### src/rtl/draw_pkg.sv
// draw_pkg: shared constants and the ball record for the multi-ball renderer.
//   HCW/VCW  widths of the pixel counters
//   LAT      pixel-to-output latency in clock cycles
//   DW       signed width of a centre-to-pixel delta
//   D2W      width of a squared distance (no truncation)
//   RMAX     widest supported radius
//   ball_t   one ball table entry. Fields are stored at their widest supported
//            width, and narrower write ports are zero-extended into them.
package draw_pkg;

  localparam int HCW  = 12;
  localparam int VCW  = 11;
  localparam int LAT  = 3;
  localparam int DW   = 13;
  localparam int D2W  = 27;
  localparam int RMAX = 13;

  typedef struct packed {
    logic [HCW-1:0]  x;
    logic [VCW-1:0]  y;
    logic [RMAX-1:0] radius;
    logic            active;
  } ball_t;

endpackage

### src/rtl/draw_balls_pipe_dist.sv
// ball_dist_pipe: the distance pipeline for one ball. It holds stages S1 and S2.
//   clk       pixel clock
//   hcounter  pixel x, sampled at S1 together with the ball entry
//   vcounter  pixel y
//   ball      live table entry for this slot
//   d2        squared distance of the pixel from the centre (S2 output)
//   r2        squared radius (S2 output)
//   active    slot enable (S2 output)
// This block holds data only. Validity is tracked by the parent, so there is no reset here.
module ball_dist_pipe
  import draw_pkg::*;
(
  input  logic              clk,
  input  logic [HCW-1:0]    hcounter,
  input  logic [VCW-1:0]    vcounter,
  input  ball_t             ball,
  output logic [D2W-1:0]    d2,
  output logic [2*RMAX-1:0] r2,
  output logic              active
);

  logic signed [DW-1:0]  dx_q, dy_q;
  logic [2*RMAX-1:0]     r2_q;
  logic                  act_q;
  logic [2*RMAX-1:0]     rad_e;
  logic signed [D2W-1:0] dxe, dye, sq_sum;

  // Both operands are zero-extended, so the deltas are exact signed values.
  assign rad_e = {{RMAX{1'b0}}, ball.radius};

  // S1: deltas and squared radius
  always_ff @(posedge clk) begin
    dx_q  <= $signed({1'b0, hcounter}) - $signed({1'b0, ball.x});
    dy_q  <= $signed({2'b00, vcounter}) - $signed({2'b00, ball.y});
    r2_q  <= rad_e * rad_e;
    act_q <= ball.active;
  end

  // The squares are formed at full D2W width, so neither the multiply nor the add wraps.
  assign dxe    = {{(D2W-DW){dx_q[DW-1]}}, dx_q};
  assign dye    = {{(D2W-DW){dy_q[DW-1]}}, dy_q};
  assign sq_sum = dxe * dxe + dye * dye;

  // S2: squared distance
  always_ff @(posedge clk) begin
    d2     <= sq_sum;
    r2     <= r2_q;
    active <= act_q;
  end

endmodule

### src/rtl/draw_balls_pipe.sv
// draw_balls_pipe: pipelined N-ball circle renderer with shadow/live ball tables.
//   clk, rst        pixel clock and synchronous active-high reset
//   pix_valid       hcounter/vcounter carry a pixel this cycle
//   hcounter/vcounter  pixel position
//   frame_start     copies shadow to live and clears overlap_flag
//   wr_*            write one shadow slot. An out-of-range wr_idx is ignored.
//   out             COLOR if any live active ball covers the pixel
//   out_valid       pix_valid delayed by LAT cycles
//   out_idx         lowest covering slot index
//   overlap_flag    sticky flag: two or more balls covered one valid pixel this frame
// Handshake: there is no back-pressure. A pixel is accepted in every cycle
// where pix_valid=1. Exactly LAT cycles later, out_valid=1 qualifies out and
// out_idx for that pixel. When out_valid=0, out and out_idx are held at 0.
// XW <= HCW, YW <= VCW and RW <= RMAX are assumed.
module draw_balls_pipe
  import draw_pkg::*;
#(
  parameter int         N_BALLS = 4,
  parameter int         XW      = 10,
  parameter int         YW      = 10,
  parameter int         RW      = 6,
  parameter int         IDXW    = 2,
  parameter logic [3:0] COLOR   = 4'b1111
) (
  input  logic            clk,
  input  logic            rst,
  input  logic            pix_valid,
  input  logic [HCW-1:0]  hcounter,
  input  logic [VCW-1:0]  vcounter,
  input  logic            frame_start,
  input  logic            wr_en,
  input  logic [IDXW-1:0] wr_idx,
  input  logic [XW-1:0]   wr_x,
  input  logic [YW-1:0]   wr_y,
  input  logic [RW-1:0]   wr_radius,
  input  logic            wr_active,
  output logic [3:0]      out,
  output logic            out_valid,
  output logic [IDXW-1:0] out_idx,
  output logic            overlap_flag
);

  ball_t shadow_tbl [N_BALLS];
  ball_t live_tbl   [N_BALLS];

  logic [D2W-1:0]    d2     [N_BALLS];
  logic [2*RMAX-1:0] r2     [N_BALLS];
  logic              act2   [N_BALLS];
  logic              v1, v2;

  logic [N_BALLS-1:0] hit;
  logic [IDXW-1:0]    win_idx;
  logic               any_hit, multi_hit;

  // Ball tables. On a commit, live takes the shadow value from before this
  // edge, so a write in the same cycle waits for the next frame_start.
  always_ff @(posedge clk) begin
    if (rst) begin
      for (int i = 0; i < N_BALLS; i++) begin
        shadow_tbl[i] <= '0;
        live_tbl[i]   <= '0;
      end
    end else begin
      if (frame_start) begin
        for (int i = 0; i < N_BALLS; i++) live_tbl[i] <= shadow_tbl[i];
      end
      if (wr_en && (int'(wr_idx) < N_BALLS)) begin
        shadow_tbl[wr_idx] <= '{x:      HCW'(wr_x),
                                y:      VCW'(wr_y),
                                radius: RMAX'(wr_radius),
                                active: wr_active};
      end
    end
  end

  // Each pixel reads live_tbl in the cycle it enters S1. A commit in that
  // same cycle therefore first affects the next pixel.
  for (genvar g = 0; g < N_BALLS; g++) begin : g_ball
    ball_dist_pipe u_dist (
      .clk      (clk),
      .hcounter (hcounter),
      .vcounter (vcounter),
      .ball     (live_tbl[g]),
      .d2       (d2[g]),
      .r2       (r2[g]),
      .active   (act2[g])
    );
  end

  // S3 combinational: per-ball hits, lowest-index winner, multiple-hit detect
  always_comb begin
    hit       = '0;
    win_idx   = '0;
    any_hit   = 1'b0;
    multi_hit = 1'b0;
    for (int i = 0; i < N_BALLS; i++) begin
      hit[i] = act2[i] && (d2[i] <= {1'b0, r2[i]});
      if (hit[i]) begin
        if (any_hit) multi_hit = 1'b1;
        else         win_idx   = IDXW'(i);
        any_hit = 1'b1;
      end
    end
  end

  // Valid pipeline, registered S3 outputs and the sticky overlap flag.
  // When overlap is set and frame_start clears in the same cycle, the set wins.
  always_ff @(posedge clk) begin
    if (rst) begin
      v1           <= 1'b0;
      v2           <= 1'b0;
      out_valid    <= 1'b0;
      out          <= '0;
      out_idx      <= '0;
      overlap_flag <= 1'b0;
    end else begin
      v1        <= pix_valid;
      v2        <= v1;
      out_valid <= v2;
      out       <= (v2 && any_hit) ? COLOR : 4'b0000;
      out_idx   <= v2 ? win_idx : '0;
      if (v2 && multi_hit) overlap_flag <= 1'b1;
      else if (frame_start) overlap_flag <= 1'b0;
    end
  end

endmodule
### config.mk
export PLATFORM = ihp-sg13g2
export DESIGN_NAME = draw_balls_pipe
export DESIGN_NICKNAME = d
export VERILOG_FILES = /design/src/rtl/draw_pkg.sv /design/src/rtl/draw_balls_pipe_dist.sv /design/src/rtl/draw_balls_pipe.sv
export SDC_FILE = /design/constraint.sdc
export NUM_CORES = 2
export LEC_CHECK = 0
export BUFFER_PORTS_ARGS = -buffer_cell sg13g2_buf_2
export CORE_ASPECT_RATIO = 0.8
export CORE_UTILIZATION = 35
export DETAILED_ROUTE_END_ITERATION = 10
export PLACE_DENSITY = 0.5
export SLEW_MARGIN = 0
export SYNTH_ARGS = -nofsm -noshare
export SYNTH_HDL_FRONTEND = slang
export SYNTH_SLANG_ARGS = --single-unit
### constraint.sdc
create_clock -name clk -period 5.3 [get_ports clk]
set_input_delay 0.53 -clock clk [delete_from_list [all_inputs] [get_ports clk]]
set_output_delay 0.53 -clock clk [all_outputs]
set_load 0.005 [all_outputs]
# [Word level (Yosys, flattened, before mapping)]
# Memory sizes are Yosys's and may differ from the RTL's.
# Index checks and enable logic that the tools add are counted.
[word_totals] register_bits=434 ramBits=256 in_bits=57 out_inout_bits=8 word_cells=112 mem_count=2
[mem_list] name="live_tbl" depth=4 width=37 rd=4 rd_clocked_by_memory_dff=0 wr=4 line="draw_balls_pipe.sv:44" source="ball_t live_tbl [N_BALLS];"
[mem_list] name="shadow_tbl" depth=4 width=27 rd=4 rd_clocked_by_memory_dff=0 wr=4 line="draw_balls_pipe.sv:43" source="ball_t shadow_tbl [N_BALLS];"
[op_classes] add_sub_neg=12 mul=12 n_lt_le_gt_ge=4 n_mux=34 bitwise=5 reduce_logical=9
[op_table] operator="$mul A13 B13 Y26" count=8
[op_table] operator="$mux W37" count=4
[op_table] operator="$add A27 B27 Y27" count=4
[op_table] operator="$le A27 B26 Y1" count=4
[op_table] operator="$mul A12 B12 Y24" count=4
[op_table] operator="$sub A12 B12 Y13" count=4
[op_table] operator="$sub A11 B11 Y12" count=4
[op_table] operator="$mux W27" count=1
[op_table] operator="$reduce_or A27 Y1" count=1
[op_table] operator="$mux W1" count=23
[op_table] operator="$mux W2" count=5
[op_table] operator="$logic_and A1 B1 Y1" count=6
[op_table] operator="$mux W4" count=1
[op_table] operator="$or A1 B1 Y1" count=4
[op_table] operator="$reduce_bool A2 Y1" count=1
[op_table] operator="$reduce_or A2 Y1" count=1
[op_table] operator="$not A1 Y1" count=1

# [Logic depth before layout (Yosys ltp)]
[logic_depth] ltp_word=11 ltp_mapped=41 mapped_depth_nobuf=28

# [By module]
# From an unflattened synthesis, not the netlist that was laid out.
[hier_totals] hier_cells=18797 area_unflattened_um2=218932.0
[by_module_without_submodules] module="ball_dist_pipe" instances=4 cells_per_inst=4337 area_per_inst_um2=49239.9
[by_module_without_submodules] module="draw_balls_pipe" instances=1 cells_per_inst=1449 area_per_inst_um2=21972.2

# [Worst setup path after synthesis]
# OpenSTA, ideal clock, no wires.
[synth_timing] kind="reg-to-reg" from="register g_ball[3].u_dist.dx_q[3]" to="register g_ball[3].u_dist.d2[21]" arrival_time_ps=4166 t_required_ps=5173 slack_ps=1008 stages_incl_launch_ff=38 n_path_buf=9 path_cell_list="dfrbpq_1 buf_8 buf_8 nand2_2 xnor2_1 mux2_1 nor4_2 xnor2_1 nand3_1 a221oi_1 a221oi_1 buf_2 or3_1 buf_4 and4_1 buf_2 nor2_1 buf_4 [2 not listed] buf_2 or4_1 buf_4 nand2_1 mux2_1 a21oi_2 nor3_1 or3_1 buf_4 a21oi_1 a21oi_1 o21ai_1 o21ai_1 nand2_2 nand2_1 mux2_1 nor4_2 xor2_1"
[synth_between] elab_chain_cells=2
[synth_rtl] element="from (decl)" line="draw_balls_pipe_dist.sv:22" source="logic signed [DW-1:0] dx_q, dy_q;"
[synth_rtl] element="from (signal assigned)" line="draw_balls_pipe_dist.sv:33" source="dx_q <= $signed({1'b0, hcounter}) - $signed({1'b0, ball.x});"
[synth_rtl] element="$mul A13 B13 Y26" line="draw_balls_pipe_dist.sv:42" source="assign sq_sum = dxe * dxe + dye * dye;"
[synth_rtl] element="$add A27 B27 Y27" line="draw_balls_pipe_dist.sv:42"
[synth_rtl] element="named net g_ball[3].u_dist.sq_sum[21]" line="draw_balls_pipe_dist.sv:26" source="logic signed [D2W-1:0] dxe, dye, sq_sum;"
[synth_rtl] element="to (signal assigned)" line="draw_balls_pipe_dist.sv:46" source="d2 <= sq_sum;"
[synth_rtl] element="to (decl)" line="draw_balls_pipe_dist.sv:17" source="output logic [D2W-1:0] d2,"
# The timed path passes the listed nets, and every way through them passes these cells.
# A chain may end at the register's enable or synchronous reset.

# [Worst setup path after layout]
[layout_timing] from="register g_ball[0].u_dist.dy_q[7]" to="register g_ball[0].u_dist.d2[24]"
[layout_between] elab_chain_cells=2
[layout_rtl] element="from (decl)" line="draw_balls_pipe_dist.sv:22"
[layout_rtl] element="from (signal assigned)" line="draw_balls_pipe_dist.sv:34" source="dy_q <= $signed({2'b00, vcounter}) - $signed({2'b00, ball.y});"
[layout_rtl] element="$mul A12 B12 Y24" line="draw_balls_pipe_dist.sv:42"
[layout_rtl] element="$add A27 B27 Y27" line="draw_balls_pipe_dist.sv:42"
[layout_rtl] element="named net g_ball[0].u_dist.sq_sum[24]" line="draw_balls_pipe_dist.sv:26"
[layout_rtl] element="to (signal assigned)" line="draw_balls_pipe_dist.sv:46"
[layout_rtl] element="to (decl)" line="draw_balls_pipe_dist.sv:17"
# The timed path passes the listed nets, and every way through them passes these cells.

==> impl_metrics.toml <==
[outcome]
status = "finished with violations"
violations = "max-fanout violations"

[synthesis]
yosys.area.top_type = "dfrbpq_1"
synth_commonest_cells = "nand2_1, o21ai_1, xnor2_1, buf_1, nor2_1"
synth-seq-cells = 519
synth.most_common_cell = "nand2_1"
netlist.area_leader.share_pct = 15.2
synthesis.instances = 14600
synth_area_leaders = "dfrbpq_1, xnor2_1, o21ai_1"
seq_area_frac_synth_pct = 15.2
netlist_area_um2 = 167000
synth.distinct_cells = 42
avgSynthCellArea_um2 = 11.5
synth_ff_type = "dfrbpq_1"
yosys_warnings = 1

[grt]
grt_max_degree = 17
grt_antenna_before_repair = 21
grt_usage_pct = 9.61
grt_pass1_vias = 93100
grt_first_pass_wirelength_um = 617000
grt-ovfl-total = 0

[finish]
drive_gt1_share_pct = 3.79
utilization_pct = 35.3
num-fill-cells = 32500
nNetsFinal = 14800
final_cell_area_um2 = 168000
stdcell_count = 14800
syn2layout_area_growth_pct = 0.545

[routing]
vias_per_cell = 6.33
drtIter0Drc = 4879
dr.pass1.iters = 7
vias = 93600
wl_per_cell_um = 27.8
antenna_left = 0
route.detailed.drc = 0
drt-total-wl_um = 411000

[critical_path]
critPathLaunch = "g_ball[0].u_dist.dy_q[7]"
path_delay_family = "compound AO/OA/AOI/OAI gates"
max_stage_delay_ns = 0.24
required_ns = 5.55
cp_max_fo = 8
critPathSlowestCell = "a22oi_1"
start_kind = "register"
ff2ff_setup_slack_ns = 0.29
crit_type = "reg2reg"
path_buf_inv = 7
endpoint_kind = "register"
reg2regPathDepth = 34
reg2reg_from = "g_ball[0].u_dist.dy_q[7]"
worstReg2RegEnd = "g_ball[0].u_dist.d2[24]"
cp.arrival_ns = 5.27

[clock_network]
numCtsBuffers = 83
clk_path_buf_depth = 3
cts.sinks = 519
clkTransAtPathRegs_ns = 0.03
worstSkewPairLatency_ns = 0.38
h-tree-depth = 4
hold_buffers = 0
cts_root_buffer = "buf_16"
cts_tree = "built"

[pwr]
power.share.switching_pct = 44.6
p_leak_uw = 19.7
seqPwrFrac_pct = 19.3
switching_power_uw = 15900
clkPwrFrac_pct = 11.5
intPower_uw = 19700
p_comb_share_pct = 69.2
p_per_area_nw_per_um2 = 212
vdd_drop_max_mv = 23.3

[sta]
setup_viol = 0
fin_crit_sh_pct = 94.6
rsz0062_at_grt = "yes"
maxSlewHeadroom_pct = 69.0
worstMarginPinSlew_ns = 0.777
period_minus_slack_ns = 5.01
skew_ns = 0.0263
fmax_mhz = 199
setup_tns_ns = 0
hold_viol_final = 0
drv_slew = 0
whs_ns = 0.178
fanout_violations = 1

[floorplan]
die_h_um = 654
initial_core_util_pct = 35.2
rows = 163
ios = 65
dieWidth_um = 808
core_area_um2 = 476000
die_area_um2 = 528000
nWellTaps = 0

[placement]
place_area_um2 = 162000
placed_cells_incl_taps = 14500
gp_congestion = 0.484
place_hpwl_um = 342000
io_buffers = 64

[run]
max_cap_viol_count = 0

[worst_hold_path]
whs_endpoint = "g_ball[0].u_dist.r2[4]"
holdCritStartpoint = "g_ball[0].u_dist.r2_q[4]"
hold_class = "reg2reg"
min_path_cells = 0
[layout make-up]
cell class                      instances  area [um^2]  share of cell area, %
Multi-Input combinational cell      11500       119000                   70.6
Antenna cell                            4         21.8                 0.0129
Tie cell                              519         3770                   2.24
Timing Repair Buffer                 1680        13300                   7.93
Clock buffer                           98         4450                   2.64
Inverter                              431         2410                   1.43
Sequential cell                       519        25400                   15.1
Clock inverter                          3         18.1                 0.0108
[through the flow]
stage          worst slack (ns)  total power [uW]
6_report                  0.285             35600
3_3_place_gp             0.0724             30600
5_1_grt                 -0.0880             38800
2_1_floorplan              1.01             27600
3_5_place_dp              0.108             30600
4_1_cts                   0.139             34800
[cells by family (layout without fill, tap and decap cells)]
family	Yosys count	in the layout	synth area share, %
xor gates and xnor gates	2027	2027	17.6
other	1	523	0.00434
AOI/OAI and AO/OA	3716	3716	22.3
muxes	220	220	2.42
buffers and inverters	2505	2212	13.9
DFF	519	519	15.2
and+or+nand+nor	5564	5564	28.5
[placed cells by master, fill, tap and decap left out, types with 388 or more instances in the layout]
cell	count
and2_1	388
inv_1	401
nand2_1	1536
nand2b_1	557
xor2_1	536
nor2_1	1127
o21ai_1	1545
xnor2_1	1491
buf_1	1383
a22oi_1	422
a21oi_1	1085
tiehi	519
nand3_1	391
dfrbpq_1	508
[registers in the layout, indices dropped and copies added (netlist names)]
| name | cells |
|---|---|
| g_ball.u_dist.act_q | 4 |
| g_ball.u_dist.active | 4 |
| g_ball.u_dist.d2 | 100 |
| g_ball.u_dist.dx_q | 52 |
| g_ball.u_dist.dy_q | 48 |
| g_ball.u_dist.r2 | 44 |
| g_ball.u_dist.r2_q | 44 |
| live_tbl | 108 |
| out | 1 |
| out_idx | 2 |
| out_valid | 1 |
| overlap_flag | 1 |
| shadow_tbl | 108 |
| v1 | 1 |
| v2 | 1 |
[repair_timing]
item / 4_1_cts / 5_1_grt
setup buffers: 0 / 225
gates resized for setup: 0 / 73
setup endpoints to repair: 0 / 20
[per-layer routing]
metal   vias to the layer above  global-route usage, %  wire length (um)
Metal5                        -                 0.0450               832
Metal2                    43200                   20.0            189000
Metal4                       52                  0.201             12000
Metal3                     1761                   18.3            210000
Metal1                    48500                      -                 -
[worst max-delay path by stage]
stage,depth (start not counted),endpoint,slack (ns)
after floorplan,37,g_ball[3].u_dist.d2[21],1.01
after global placement,30,g_ball[0].u_dist.d2[24],0.07
after detailed placement,33,g_ball[0].u_dist.d2[24],0.11
after CTS,32,g_ball[0].u_dist.d2[24],0.14
after global routing,33,g_ball[0].u_dist.d2[24],-0.09
final,34,g_ball[0].u_dist.d2[24],0.29
[power by group through the flow]
stage               Clock, uW  Sequential, uW  Combinational [uW]
global route             4300            6900               27600
detailed placement          0            6910               23700
finish                   4100            6860               24700
floorplan                   0            6760               20800
global placement            0            6910               23700
CTS                      4130            6870               23800
No activity file was read; power rests on OpenSTA's default activity.
